**src/rtl/instr_fetch_unit_pkg.sv**
```systemverilog
// Shared types and constants for the instruction fetch stage.
// Imported by instr_fetch_unit and anything that decodes its outputs.
package instr_fetch_unit_pkg;

  typedef enum logic [1:0] {
    IDLE  = 2'd0,
    WAIT  = 2'd1,
    HOLD  = 2'd2,
    FLUSH = 2'd3
  } fetchState_e;

  localparam int INSTR_BYTES = 4;
  localparam int OPCODE_MSB  = 31;
  localparam int OPCODE_LSB  = 21;

  // All-zero word: the decoder maps opcode 0 to its inert control set.
  localparam logic [31:0] NOP_INSTR = 32'h0000_0000;

endpackage

```
**src/rtl/instr_fetch_unit.sv**
```systemverilog
// Fetch stage: owns the PC, issues one outstanding imem request at a time and
// presents a held instruction to the decoder; taken branches discard in-flight work.
module instr_fetch_unit
  import instr_fetch_unit_pkg::*;
#(
  parameter int                    ADDR_WIDTH  = 64,
  parameter int                    INSTR_WIDTH = 32,
  parameter logic [ADDR_WIDTH-1:0] RESET_PC    = {ADDR_WIDTH{1'b0}}
) (
  input  logic                   clk,
  input  logic                   rst,
  output logic                   imem_req,
  output logic [ADDR_WIDTH-1:0]  imem_addr,
  input  logic                   imem_ack,
  input  logic [INSTR_WIDTH-1:0] imem_rdata,
  input  logic                   branch_taken,
  input  logic [ADDR_WIDTH-1:0]  branch_target,
  input  logic                   stall,
  output logic                   instr_valid,
  output logic [INSTR_WIDTH-1:0] instr,
  output logic [10:0]            opCode,
  output logic [ADDR_WIDTH-1:0]  instr_pc
);

  fetchState_e            state_r;
  fetchState_e            stateNext_s;
  logic [ADDR_WIDTH-1:0]  pc_r;
  logic [ADDR_WIDTH-1:0]  pcNext_s;
  logic [ADDR_WIDTH-1:0]  pendTarget_r;
  logic [ADDR_WIDTH-1:0]  pendTargetNext_s;
  logic [INSTR_WIDTH-1:0] instr_r;
  logic [INSTR_WIDTH-1:0] instrNext_s;
  logic [ADDR_WIDTH-1:0]  instrPc_r;
  logic [ADDR_WIDTH-1:0]  instrPcNext_s;
  logic                   instrValid_r;
  logic                   instrValidNext_s;
  logic                   imemReq_r;
  logic                   imemReqNext_s;
  logic [ADDR_WIDTH-1:0]  alignedTarget_s;
  logic [ADDR_WIDTH-1:0]  pcPlus_s;

  assign alignedTarget_s = {branch_target[ADDR_WIDTH-1:2], 2'b00};
  assign pcPlus_s        = pc_r + ADDR_WIDTH'(INSTR_BYTES);

  // Next-state, PC and output-register update for the fetch FSM.
  always_comb begin
    stateNext_s      = state_r;
    pcNext_s         = pc_r;
    pendTargetNext_s = pendTarget_r;
    instrNext_s      = instr_r;
    instrPcNext_s    = instrPc_r;
    instrValidNext_s = instrValid_r;

    case (state_r)
      IDLE: begin
        stateNext_s = WAIT;
        if (branch_taken) begin
          pcNext_s = alignedTarget_s;
        end else begin
          pcNext_s = pc_r;
        end
      end

      WAIT: begin
        if (branch_taken) begin
          if (imem_ack) begin
            pcNext_s    = alignedTarget_s;
            stateNext_s = WAIT;
          end else begin
            // Request still in flight: keep imem_addr stable, redirect after ack.
            pendTargetNext_s = alignedTarget_s;
            stateNext_s      = FLUSH;
          end
        end else if (imem_ack) begin
          instrNext_s      = imem_rdata;
          instrPcNext_s    = pc_r;
          instrValidNext_s = 1'b1;
          pcNext_s         = pcPlus_s;
          stateNext_s      = HOLD;
        end else begin
          stateNext_s = WAIT;
        end
      end

      HOLD: begin
        if (branch_taken) begin
          pcNext_s         = alignedTarget_s;
          instrNext_s      = INSTR_WIDTH'(NOP_INSTR);
          instrValidNext_s = 1'b0;
          stateNext_s      = WAIT;
        end else if (!stall) begin
          instrNext_s      = INSTR_WIDTH'(NOP_INSTR);
          instrValidNext_s = 1'b0;
          stateNext_s      = WAIT;
        end else begin
          stateNext_s = HOLD;
        end
      end

      FLUSH: begin
        if (imem_ack) begin
          // A redirect arriving with the ack is newer than the pending one.
          if (branch_taken) begin
            pcNext_s = alignedTarget_s;
          end else begin
            pcNext_s = pendTarget_r;
          end
          stateNext_s = WAIT;
        end else begin
          if (branch_taken) begin
            pendTargetNext_s = alignedTarget_s;
          end else begin
            pendTargetNext_s = pendTarget_r;
          end
          stateNext_s = FLUSH;
        end
      end

      default: begin
        stateNext_s      = IDLE;
        pcNext_s         = RESET_PC;
        instrNext_s      = INSTR_WIDTH'(NOP_INSTR);
        instrValidNext_s = 1'b0;
      end
    endcase

    imemReqNext_s = (stateNext_s == WAIT) || (stateNext_s == FLUSH);
  end

  // State and output registers with synchronous reset.
  always_ff @(posedge clk) begin
    if (rst) begin
      state_r      <= IDLE;
      pc_r         <= RESET_PC;
      pendTarget_r <= {ADDR_WIDTH{1'b0}};
      instr_r      <= INSTR_WIDTH'(NOP_INSTR);
      instrPc_r    <= {ADDR_WIDTH{1'b0}};
      instrValid_r <= 1'b0;
      imemReq_r    <= 1'b0;
    end else begin
      state_r      <= stateNext_s;
      pc_r         <= pcNext_s;
      pendTarget_r <= pendTargetNext_s;
      instr_r      <= instrNext_s;
      instrPc_r    <= instrPcNext_s;
      instrValid_r <= instrValidNext_s;
      imemReq_r    <= imemReqNext_s;
    end
  end

  assign imem_req    = imemReq_r;
  assign imem_addr   = pc_r;
  assign instr_valid = instrValid_r;
  assign instr       = instr_r;
  assign instr_pc    = instrPc_r;
  assign opCode      = instr_r[OPCODE_MSB:OPCODE_LSB];

endmodule

```
**config.mk**
```make
export PLATFORM = ihp-sg13g2
export DESIGN_NAME = instr_fetch_unit
export DESIGN_NICKNAME = d
export VERILOG_FILES = /design/src/rtl/instr_fetch_unit_pkg.sv /design/src/rtl/instr_fetch_unit.sv
export SDC_FILE = /design/constraint.sdc
export NUM_CORES = 1
export LEC_CHECK = 0
export BUFFER_PORTS_ARGS = -buffer_cell sg13g2_buf_2
export CAP_MARGIN = 40
export CORE_MARGIN = 22
export CORE_UTILIZATION = 46
export DETAILED_ROUTE_END_ITERATION = 16
export PLACE_DENSITY = 0.72
export SETUP_SLACK_MARGIN = 0.3
export SYNTH_ARGS = -nofsm -noshare
export SYNTH_HDL_FRONTEND = slang
export SYNTH_SLANG_ARGS = --single-unit
```
**constraint.sdc**
```tcl
create_clock -name clk -period 1.5 [get_ports clk]
set_input_delay 0.15 -clock clk [delete_from_list [all_inputs] [get_ports clk]]
set_output_delay 0.15 -clock clk [all_outputs]
set_load 0.1 [all_outputs]
```
==> results of run 1 <==
routing by layer:
layer   vias up  track usage [%]
Metal4        6            0.600
Metal2     5914             26.1
Metal5        -                0
Metal3      541             17.9
Metal1     6588                -
final cells by class:
type / instances / area [um^2]
Sequential cell: 227 / 11200
Timing Repair Buffer: 653 / 6460
Inverter: 44 / 240
Tie cell: 227 / 1650
Multi-Input combinational cell: 1058 / 10000
Clock buffer: 42 / 1710
Fill cell: 2504 / 17000
state kept, by name, indices dropped and copies added (netlist names):
signal and count:
instr_valid 1, pendTarget_r 64, instr 32, imem_addr 64
state_r 2, instr_pc 64
cells in the final DEF (no fill, tap or decap), types with 5 or more instances in the layout:
master         instances
nor2_1                53
and2_1                17
a21o_1                32
a21oi_1              198
o21ai_1              101
a21oi_2                9
buf_8                 43
or4_1                  5
a221oi_1              28
or3_1                 10
and4_1                 9
nand2b_1              18
nor2b_1               13
buf_4                 19
dfrbpq_1             181
buf_1                221
dfrbpq_2              46
nand3_1               67
nor3_1                26
and3_1                13
nand4_1               30
buf_16                38
nor4_2                 9
tiehi                227
dlygate4sd3_1         22
nand2_1              278
inv_1                 44
a22oi_1               34
buf_2                352
nor3_2                14
nand2_2               65
worst register-to-register path, stage delays in order, from the launching register on:
cell and delay [ns]:
dfrbpq_2 0.20, nand3_1 0.12, buf_1 0.12, nor4_2 0.20, and4_2 0.26, buf_1 0.10, nand4_1 0.09, a221oi_1 0.16
worst paths after layout:
check                                 endpoint  slack [ns]  cells past startpoint
hold reg to reg   pendTarget_r[0]$_SDFFE_PP0P_        0.28                      1
setup reg to reg    imem_addr[49]$_SDFFE_PP0P_        0.11                      7
hold / removal          instr[29]$_SDFFE_PP0P_        0.03                      3
setup / recovery    imem_addr[49]$_SDFFE_PP0P_        0.11                      7
logic make-up after synthesis:
logic type / synth area share, %
XOR/XNOR: 0.194
buffers and inverters: 7.66
multiplexers: 0.243
AND/OR/NAND/NOR: 24.5
other: 0.0324
AO/OA/AOI/OAI: 17.8
flip-flops: 49.7
power groups by stage:
stage          logic, mW  registers (mW)  clock network [mW]
2_1_floorplan      0.840            9.44                   0
3_5_place_dp        2.03            8.77                   0
4_1_cts             2.09            8.70                5.53
6_report            2.21            8.69                5.48
5_1_grt             2.37            8.71                5.74
3_3_place_gp        2.01            8.77                   0
repair_timing:
| item | in CTS | in global routing |
|---|---|---|
| cloned | 0 | 0 |
| resized for setup | 89 | 82 |
| pin swaps | 63 | 42 |
| endpoints found under the hold margin | 4 | 18 |
| endpoints found under the setup margin | 212 | 219 |
| setup buffers | 54 | 41 |
| hold buffers | 4 | 18 |
==> summary.txt, run 1 <==
GRT
  – Vias in the first global route: 12.7k
  – GRT overflow: 0
  – First-pass GRT wire length: approximately 89 mm
  – GRT Total Usage: 10.9%
  – Largest net degree at the start of global routing: 9
  – Initial antenna violation count: 0

Timing
  – RSZ-0062 raised after global routing: yes
  – PnR worst setup slack: 0.108 ns
  – Final setup fails: 0
  – Final hold violations: 0
  – Post-route minimum period: 1.39 ns
  – Fin crit share: 92.8%
  – Total Neg Setup Slack: 0 ns
  – Worst Clk Skew: 0.00591 ns
  – Max Freq: 0.718 GHz
  – Max_slew headroom: between 80% and 90%
  – Max-fanout violation count: 0
  – Worst Hold Slack: 0.0266 ns
  – Slew at the pin closest to its max-slew limit: 0.263 ns
  – Fin. max-slew vios: 0

Setup path
  – CP endpoint kind: flip-flop
  – Required time of the worst setup path: 1.65 ns
  – Worst setup path class: reg2reg
  – Crit path from: imem_addr[38]$_SDFFE_PP0P_
  – Slowest stage cell, crit path: and4_2
  – Worst-path maximum fanout: 6
  – WP buf/inv: 2
  – Reg-to-Reg Start: imem_addr[38]$_SDFFE_PP0P_
  – CP max stage delay: 0.26 ns
  – Critical path arrival: 1.54 ns
  – Setup crit start kind: flip-flop
  – CP dominant cell by count: buf_1
  – CP delay by family, top: simple AND/OR/NAND/NOR gates
  – CP cell instances: nand3_1, buf_1, nor4_2, and4_2, buf_1, nand4_1, a221oi_1

Floorplan
  – Starting Density: about 46%
  – Well tap count: 0
  – Die Y: 265 um
  – Die X: 265 um
  – Num ports: 274
  – Site Rows: between 50 and 60
  – Die ar.: around 0.070 mm^2
  – Core area: 0.0483 mm^2

Clock tree
  – CTS tree: built
  – Clk Latency, worst-skew pair: about 0.30 ns
  – Clk pin slew, worst setup/hold paths: 0.03 ns
  – H-tree depth: 3
  – Clock sinks: 227
  – Clock buffer depth: 3
  – Clock Tree Root: buf_8
  – Total CTS buffers: 38

Drt
  – Metal4 wire len: 3.69 mm
  – WL per Instance: 26.9 um
  – Detailed Route Iter0 Violations: 797
  – DRT Pass-1 Iters: 5
  – Via count: 13.0k
  – DR WL Metal3: between 20 and 30 mm
  – Metal2 Wirelength: 29.7 mm
  – Routed WL: 60.6 mm
  – Vias per inst: 5.80
  – Residual DRC count: 0
  – Antenna-violating nets left: 0
  – DR top layer: Metal5

Logic synthesis
  – Synthesized area per cell: 15.0 um^2
  – Most frequent cells after synthesis: nand2_1 (343), dfrbpq_1 (227), a21oi_1 (207)
  – Leading area contributor after synthesis: dfrbpq_1
  – Post-Syn Instances: 1,498
  – Most frequent cell after synthesis: nand2_1
  – Ys Warns: 1
  – Post-synth top flop: dfrbpq_1
  – Seq/Total Area, Yosys: 49.7%
  – Share of the synthesized area in the top cell type: 49.7%
  – Synth top area cells: dfrbpq_1 (50%), nand2_1 (11%), a21oi_1 (8.4%)
  – Synthesis-stage register bit count: 227
  – Synth unique cells: 34
  – Netlist Area Pre-Place: 0.0224 mm^2

Power and ir drop
  – Power Density: 524 mW/mm^2
  – Total power: approximately 16 mW
  – Sequential power share: 53.0%
  – Pint: 12.8 mW
  – VDD IR-drop max: ~0.024 V
  – Sw Pwr: 3.58 mW
  – Clk pwr share: 33.5%
  – Sw Share: between 20% and 30%
  – Comb pwr share: 13.5%
  – LEAKAGE: 1260 nW

Final layout
  – Area Overhead vs Synth: 39.8%
  – Share of cells above drive strength 1: 26.9%
  – Util after Layout: 64.8%
  – Nets: roughly 2.4k
  – N_diodes: 0
  – Post-Layout Cell Count: 2,251
  – Non-Filler Cell Area, Final: 0.0313 mm^2

Place
  – Input/output buffers: 271
  – Placer Congestion: 0.585
  – Post-DP HPWL: 46.4 mm
  – Cell Area, Placed: 0.0276 mm^2
  – Pre-CTS setup slack: -0.0145 ns
  – Placed Cells: 2,092

Worst hold path
  – Hold crit path type: in2reg
  – Worst hold start: imem_rdata[29]

Run
  – Max-cap viol count: 0

Run status
  – Outcome: completed
(Power assumes the default switching activity.)
==> run 2: changes to the inputs <==
--- a/config.mk
+++ b/config.mk
@@ -11,6 +11,7 @@
 export CORE_UTILIZATION = 46
 export DETAILED_ROUTE_END_ITERATION = 16
 export PLACE_DENSITY = 0.72
+export RECOVER_POWER = 50
 export SETUP_SLACK_MARGIN = 0.3
 export SYNTH_ARGS = -nofsm -noshare
 export SYNTH_HDL_FRONTEND = slang
==> constraint.sdc (replaced) <==
create_clock -name clk -period 1.5 [get_ports clk]
set_input_delay 0.15 -clock clk [delete_from_list [all_inputs] [get_ports clk]]
set_output_delay 0.15 -clock clk [all_outputs]
set_load 0.02 [all_outputs]
==> run 2 against run 1 <==
Against the previous run: core utilization down 2.4 points; routed wire length shrank 2.3%; cell count decreased by 2.0%; combinational power down 32%; first-iteration DRC count fell by 4.0%; cell area decreased by 3.8%; largest cell class unchanged; register-to-register slack lost 0.03 ns; power fell by 4.3%; clock power is 0.7% higher; die area stayed put.
==> summary.txt, run 2 (synthesis results as in run 1) <==
Power and ir drop
  – Pint: 12.7 mW (was 12.8 mW)
  – Sequential power share: 55.3% (was 53.0%)
  – VDD IR-drop max: 0.0185 V (was 0.0245 V)
  – Comb pwr share: 9.6% (was 13.5%)
  – Sw Share: 18.9% (was 21.8%)
  – LEAKAGE: 1290 nW (was 1260 nW)
  – Sw Pwr: 2.96 mW (was 3.58 mW)
  – Clk pwr share: 35.2% (was 33.5%)
  – Power Density: 521 mW/mm^2 (was 524 mW/mm^2)

Final layout
  – Nets: 2,304 (was 2,350)
  – Share of cells above drive strength 1: 14.5% (was 26.9%)
  – Area Overhead vs Synth: 34.5% (was 39.8%)
  – N_diodes: 0 (unchanged)
  – Most frequent cells in the layout: buf_1 (379), nand2_1 (335), tiehi (227), dfrbpq_1 (207), a21oi_1 (198) (was buf_2 (352), nand2_1 (278), tiehi (227), buf_1 (221), a21oi_1 (198))
  – Non-Filler Cell Area, Final: 0.0301 mm^2 (was 0.0313 mm^2)
  – Commonest non-fill, non-tap cell in the layout: buf_1 (was buf_2)
  – Fillers: 2,627 (was 2,504)
  – Post-Layout Cell Count: 2,205 (was 2,251)

Timing
  – Total Neg Setup Slack: 0 ns (unchanged)
  – Fin crit share: 94.5% (was 92.8%)
  – Final hold violations: 0 (unchanged)
  – PnR worst setup slack: 0.0825 ns (was 0.108 ns)
  – Worst Hold Slack: 0.0263 ns (was 0.0266 ns)
  – Max Freq: 0.705 GHz (was 0.718 GHz)
  – Worst Clk Skew: 0.00958 ns (was 0.00591 ns)
  – Max_slew headroom: 90.7% (was 89.5%)
  – Max-fanout violation count: 0 (unchanged)
  – Final setup fails: 0 (unchanged)
  – Post-route minimum period: 1.42 ns (was 1.39 ns)
  – Fin. max-slew vios: 0 (unchanged)
  – RSZ-0062 raised after global routing: yes (unchanged)
  – Slew at the pin closest to its max-slew limit: 0.232 ns (was 0.263 ns)

GRT
  – GRT overflow: 0 (unchanged)
  – Vias in the first global route: 12.6k (was 12.7k)
  – Largest net degree at the start of global routing: 9 (unchanged)
  – Initial antenna violation count: 0 (unchanged)
  – GRT Total Usage: 10.8% (was 10.9%)
  – First-pass GRT wire length: 87.9 mm (was 89.1 mm)

Clock tree
  – CTS tree: built (unchanged)
  – Total CTS buffers: 38 (unchanged)
  – Clock Tree Root: buf_8 (unchanged)
  – Clock sinks: 227 (unchanged)
  – Clk Latency, worst-skew pair: 0.30 ns (about the same)
  – Clock buffer depth: 3 (unchanged)
  – Clk pin slew, worst setup/hold paths: 0.03 ns (about the same)
  – H-tree depth: 3 (unchanged)

Floorplan
  – Site Rows: 58 (unchanged)
  – Starting Density: 46.4% (unchanged)
  – Die X: 265 um (unchanged)
  – Die ar.: 0.0700 mm^2 (unchanged)
  – Well tap count: 0 (unchanged)
  – Die Y: 265 um (unchanged)
  – Num ports: 274 (unchanged)
  – Core area: 0.0483 mm^2 (unchanged)

Drt
  – Via count: 12.8k (was 13.0k)
  – Antenna-violating nets left: 0 (unchanged)
  – Routed WL: 59.2 mm (was 60.6 mm)
  – Vias per inst: 5.82 (was 5.80)
  – DRT Pass-1 Iters: 4 (was 5)
  – WL per Instance: 26.9 um (about the same)
  – Metal2 Wirelength: 30.4 mm (was 29.7 mm)
  – Residual DRC count: 0 (unchanged)
  – DR WL Metal3: 26.5 mm (was 27.2 mm)
  – Metal4 wire len: 2.35 mm (was 3.69 mm)
  – Detailed Route Iter0 Violations: 765 (was 797)

Place
  – Input/output buffers: 271 (unchanged)
  – Placer Congestion: 0.563 (was 0.585)
  – Pre-CTS setup slack: 0.0389 ns (was -0.0145 ns)
  – Post-DP HPWL: 46.3 mm (was 46.4 mm)
  – Placed Cells: 2,082 (was 2,092)
  – Cell Area, Placed: 0.0272 mm^2 (was 0.0276 mm^2)

Setup path
  – Worst setup path class: reg2reg (unchanged)
  – Setup crit start kind: flip-flop (unchanged)
  – CP endpoint kind: flip-flop (unchanged)
  – Required time of the worst setup path: 1.64 ns (was 1.65 ns)
  – Worst-path maximum fanout: 7 (was 6)
  – Critical path arrival: 1.56 ns (was 1.54 ns)

Run status
  – Outcome: completed (unchanged)

Run
  – Max-cap viol count: 0 (unchanged)

Worst hold path
  – Hold crit path type: in2reg (unchanged)
-- run 2: cell types whose count changed in the layout (fill, tap and decap cells not counted), moves of 6 or more --
cell / before / now
nand2_2: 65 / 8
dfrbpq_2: 46 / 20
dfrbpq_1: 181 / 207
buf_4: 19 / 26
buf_2: 352 / 151
nor3_2: 14 / 8
buf_1: 221 / 379
nand2_1: 278 / 335
nor3_1: 26 / 32
-- run 2: what timing repair did --
action,4_1_cts,5_1_grt
hold endpoints to repair,6,12
setup buffers,34,29
endpoints found under the setup margin,170,195
hold buffers,6,12
pin swaps,48,52
resized for setup,86,91
-- run 2: cell type report --
| cell class | count | area, um^2 | area share, % |
|---|---|---|---|
| Clock buffer | 42 | 1710 | 5.67 |
| Inverter | 44 | 241 | 0.801 |
| Multi-Input combinational cell | 1058 | 9780 | 32.5 |
| Sequential cell | 227 | 11200 | 37.0 |
| Tie cell | 227 | 1650 | 5.47 |
| Timing Repair Buffer | 607 | 5590 | 18.6 |
-- run 2: power by group through the flow --
stage	logic, mW	clock network, mW	registers, mW
global placement	1.38	0	8.72
detailed placement	1.41	0	8.73
CTS	1.46	5.57	8.67
global route	1.65	5.80	8.69
finish	1.50	5.52	8.67
floorplan	0.737	0	8.82
-- run 2: path summary, 6_finish.rpt --
kind / start / end / slack, ns / depth (start not counted)
worst max-delay path: imem_addr[19]$_SDFFE_PP0P_ / imem_addr[25]$_SDFFE_PP0P_ / 0.08 / 9
worst max register to register: imem_addr[19]$_SDFFE_PP0P_ / imem_addr[25]$_SDFFE_PP0P_ / 0.08 / 9
worst min-delay path: imem_rdata[16] / instr[16]$_SDFFE_PP0P_ / 0.03 / 3
worst min register to register: pendTarget_r[0]$_SDFFE_PP0P_ / pendTarget_r[0]$_SDFFE_PP0P_ / 0.27 / 1
-- run 2: per-layer routing --
layer | share of wire, % | GRT usage (%) | vias to the layer above
Metal1 | - | - | 6493
Metal2 | 51 | 26.7 | 5977
Metal3 | 45 | 17.2 | 356
Metal4 | 4.0 | 0.287 | 2
Metal5 | 0.083 | 0 | -
-- run 2: worst max-delay path, stage by stage, from the launching register on --
cell and delay, ns:
dfrbpq_1 0.22, nand4_1 0.18, nor3_2 0.14, buf_8 0.13, buf_1 0.09, buf_8 0.08, buf_16 0.07, nand2_1 0.07
a21o_1 0.13, a221oi_1 0.16
-- run 2: stage by stage --
stage,power (mW),utilization [%]
after detailed placement,10.1,56.2
final,15.7,62.4
after global placement,10.1,56.2
after floorplan,9.56,-
after CTS,15.7,61.3
after global routing,16.1,62.4
==> run 3: changes to the inputs <==
--- a/config.mk
+++ b/config.mk
@@ -5,14 +5,17 @@
 export SDC_FILE = /design/constraint.sdc
 export NUM_CORES = 1
 export LEC_CHECK = 0
+export ABC_AREA = 1
 export BUFFER_PORTS_ARGS = -buffer_cell sg13g2_buf_2
 export CAP_MARGIN = 40
+export CORE_ASPECT_RATIO = 0.9
 export CORE_MARGIN = 22
 export CORE_UTILIZATION = 46
 export DETAILED_ROUTE_END_ITERATION = 16
-export PLACE_DENSITY = 0.72
+export PLACE_DENSITY = 0.73
 export RECOVER_POWER = 50
 export SETUP_SLACK_MARGIN = 0.3
 export SYNTH_ARGS = -nofsm -noshare
 export SYNTH_HDL_FRONTEND = slang
 export SYNTH_SLANG_ARGS = --single-unit
+export TNS_END_PERCENT = 30
==> run 3 against run 2 <==
Against the previous run: the flow now finishes with violations (negative setup slack); combinational power rose by 19%; global-route usage is 0.39 points higher; first-iteration DRC count grew 5.1%; non-clock buffer count increased by 58; register-to-register slack lost 1.2 ns; cell count up 1.5%; via count increased by 2.0%; power grew 2.6%; clock-buffer cell count unchanged; worst hold slack improved by 0.028 ns; synthesized cell count is 4.5% lower; clock skew up 0.0026 ns; largest power group unchanged; highest routed layer unchanged.
==> summary.txt, run 3 <==
Run status
  – Outcome: complete, but fails checks (was completed)
  – Violated checks: negative setup slack

Final layout
  – Area Overhead vs Synth: 40.5% (was 34.5%)
  – Commonest non-fill, non-tap cell in the layout: buf_1 (unchanged)
  – Nets: 2,337 (was 2,304)
  – Share of cells above drive strength 1: 15.3% (was 14.5%)
  – N_diodes: 0 (unchanged)
  – Post-Layout Cell Count: 2,238 (was 2,205)
  – Util after Layout: 65.2% (was 62.4%)
  – Most frequent cells in the layout: buf_1 (446), a21oi_1 (250), tiehi (227), dfrbpq_1 (223), o21ai_1 (171) (was buf_1 (379), nand2_1 (335), tiehi (227), dfrbpq_1 (207), a21oi_1 (198))
  – Fillers: 2,425 (was 2,627)
  – Non-Filler Cell Area, Final: 0.0304 mm^2 (was 0.0301 mm^2)

Timing
  – RSZ-0062 raised after global routing: yes (unchanged)
  – Final hold violations: 0 (unchanged)
  – Max_slew headroom: 88.7% (was 90.7%)
  – Post-route minimum period: 2.59 ns (was 1.42 ns)
  – Fin crit share: 173% (was 94.5%)
  – Worst Clk Skew: 0.0122 ns (was 0.00958 ns)
  – Fin. max-slew vios: 0 (unchanged)
  – Max-fanout violation count: 0 (unchanged)
  – Slew at the pin closest to its max-slew limit: 0.283 ns (was 0.232 ns)
  – PnR worst setup slack: -1.09 ns (was 0.0825 ns)
  – Max Freq: 0.386 GHz (was 0.705 GHz)
  – Final setup fails: 50 (was 0)

Setup path
  – CP endpoint kind: flip-flop (unchanged)
  – Worst-path maximum fanout: 3 (was 7)
  – Setup crit start kind: flip-flop (unchanged)
  – Critical path arrival: 2.74 ns (was 1.56 ns)
  – Worst setup path class: reg2reg (unchanged)
  – Required time of the worst setup path: 1.65 ns (was 1.64 ns)

Floorplan
  – Num ports: 274 (unchanged)
  – Die ar.: 0.0682 mm^2 (was 0.0700 mm^2)
  – Die Y: 250 um (was 265 um)
  – Core area: 0.0466 mm^2 (was 0.0483 mm^2)
  – Well tap count: 0 (unchanged)
  – Site Rows: 54 (was 58)
  – Die X: 273 um (was 265 um)
  – Starting Density: 46.4% (about the same)

Drt
  – Via count: 13.1k (was 12.8k)
  – Detailed Route Iter0 Violations: 804 (was 765)
  – Vias per inst: 5.85 (was 5.82)
  – Antenna-violating nets left: 0 (unchanged)
  – DR WL Metal3: 26.6 mm (was 26.5 mm)
  – Routed WL: 59.9 mm (was 59.2 mm)
  – Residual DRC count: 0 (unchanged)
  – WL per Instance: 26.8 um (was 26.9 um)
  – Metal4 wire len: 2.73 mm (was 2.35 mm)
  – DRT Pass-1 Iters: 5 (was 4)
  – Metal2 Wirelength: 30.6 mm (was 30.4 mm)

Place
  – Post-DP HPWL: 47.4 mm (was 46.3 mm)
  – Input/output buffers: 271 (unchanged)
  – Placed Cells: 2,152 (was 2,082)
  – Cell Area, Placed: 0.0279 mm^2 (was 0.0272 mm^2)
  – Placer Congestion: 0.581 (was 0.563)

GRT
  – GRT overflow: 0 (unchanged)
  – First-pass GRT wire length: 89.5 mm (was 87.9 mm)
  – GRT Total Usage: 11.2% (was 10.8%)
  – Vias in the first global route: 13.1k (was 12.6k)
  – Largest net degree at the start of global routing: 9 (unchanged)
  – Initial antenna violation count: 0 (unchanged)

Logic synthesis
  – Share of the synthesized area in the top cell type: 51.3% (was 49.7%)
  – Post-synth top flop: dfrbpq_1 (unchanged)
  – Synth unique cells: 27 (was 34)
  – Post-Syn Instances: 1,430 (was 1,498)
  – Most frequent cells after synthesis: a21oi_1 (260), dfrbpq_1 (227), inv_1 (182) (was nand2_1 (343), dfrbpq_1 (227), a21oi_1 (207))
  – Netlist Area Pre-Place: 0.0217 mm^2 (was 0.0224 mm^2)
  – Leading area contributor after synthesis: dfrbpq_1 (unchanged)
  – Seq/Total Area, Yosys: 51.3% (was 49.7%)
  – Synth top area cells: dfrbpq_1 (51%), a21oi_1 (11%), a221oi_1 (7.7%) (was dfrbpq_1 (50%), nand2_1 (11%), a21oi_1 (8.4%))
  – Synthesis-stage register bit count: 227 (unchanged)
  – Most frequent cell after synthesis: a21oi_1 (was nand2_1)
  – Ys Warns: 1 (unchanged)
  – Synthesized area per cell: 15.1 um^2 (was 15.0 um^2)

Run
  – Max-cap viol count: 0 (unchanged)

Clock tree
  – Hold-fix buffers at CTS: 0 (was 6)
  – Clk Latency, worst-skew pair: 0.30 ns (about the same)
  – Clock sinks: 227 (unchanged)
  – H-tree depth: 3 (unchanged)
  – Clock Tree Root: buf_8 (unchanged)
  – Total CTS buffers: 38 (unchanged)
  – Clock buffer depth: 3 (unchanged)
  – Clk pin slew, worst setup/hold paths: 0.03 ns (about the same)
  – CTS tree: built (unchanged)

Power and ir drop
  – LEAKAGE: 1200 nW (was 1290 nW)
  – Power Density: 529 mW/mm^2 (was 521 mW/mm^2)
  – VDD IR-drop max: 0.0121 V (was 0.0185 V)

Worst hold path
  – Hold crit path type: in2reg (unchanged)
==> run 3: cell types whose count changed after synthesis, sizes merged, moves of 22 or more <==
cell,delta
a21o,-29
a221oi,+87
o21ai,+70
a21oi,+53
buf,-43
nand2,-230
nor2,+22
inv,+140
==> run 3: final timing paths <==
check	slack (ns)	cells after the start	end	from
setup / recovery	-1.09	26	imem_addr[27]$_SDFFE_PP0P_	imem_addr[3]$_SDFFE_PP0P_
hold / removal	0.05	2	state_r[1]$_SDFF_PP0_	rst
setup reg to reg	-1.09	26	imem_addr[27]$_SDFFE_PP0P_	imem_addr[3]$_SDFFE_PP0P_
hold reg to reg	0.29	1	pendTarget_r[0]$_SDFFE_PP0P_	pendTarget_r[0]$_SDFFE_PP0P_
==> run 3: timing repair <==
action / 4_1_cts / 5_1_grt
gates resized for setup: 49 / 110
setup buffers: 28 / 16
pin swaps: 25 / 47
setup endpoints to repair: 158 / 195
cloned: 0 / 0
==> run 3: critical path: stages, from the launching register on <==
cell and delay, ns:
dfrbpq_2 0.18, nand2_2 0.06, nor3_2 0.12, nand4_1 0.10
buf_2 0.12, nor3_2 0.09, nand4_1 0.15, nor3_2 0.18
nand4_1 0.15, buf_2 0.13, inv_2 0.04, buf_1 0.06
buf_1 0.06, buf_1 0.06, buf_1 0.07, buf_1 0.07
buf_1 0.07, buf_1 0.06, buf_1 0.07, buf_1 0.07
buf_1 0.07, buf_1 0.07, buf_2 0.08, nand2b_1 0.07
nand2_1 0.04, nand3_1 0.08, a221oi_1 0.13
==> run 3: power by group <==
part | internal [mW] | switching [mW]
logic | 0.637 | 1.15
registers | 8.67 | 0.136
clock network | 3.63 | 1.88
total | 12.9 | 3.17
==> run 3: stage by stage <==
| step | total power [mW] | hold WS [ns] | setup slack, ns | setup TNS, ns |
|---|---|---|---|---|
| 6_report | 16.1 | 0.0542 | -1.09 | -38.01 |
| 5_1_grt | 16.6 | 0.0216 | -1.30 | -45.34 |
| 4_1_cts | 16.1 | 0.0262 | -1.01 | -35.00 |
| 3_5_place_dp | 10.6 | 0.280 | -1.04 | -31.62 |
| 3_3_place_gp | 10.6 | 0.273 | -0.932 | -27.17 |
| 2_1_floorplan | 9.74 | 0.264 | -0.931 | -25.10 |
==> run 3: cells by family (layout without fill, tap and decap cells) <==
logic type	after synthesis	in the layout	share of synthesized area (%)
compound gates	588	588	27.9
simple gates	297	297	11.3
other cells	1	227	0.0335
xor+xnor	8	8	0.536
flops	227	227	51.3
buf+inv	309	891	8.88
==> run 3: routing by layer <==
metal | share of wire [%] | vias up | GRT usage (%)
Metal1 | - | 6613 | -
Metal2 | 51 | 5985 | 27.4
Metal3 | 44 | 480 | 18.0
Metal4 | 4.6 | 4 | 0.288
Metal5 | 0.025 | - | 0
==> run 3: layout make-up <==
| cell class | count | area (um^2) | share of cell area (%) |
|---|---|---|---|
| Clock buffer | 42 | 1710 | 5.62 |
| Inverter | 184 | 1050 | 3.45 |
| Multi-Input combinational cell | 893 | 8850 | 29.1 |
| Sequential cell | 227 | 11100 | 36.6 |
| Tie cell | 227 | 1650 | 5.41 |
| Timing Repair Buffer | 665 | 6050 | 19.9 |
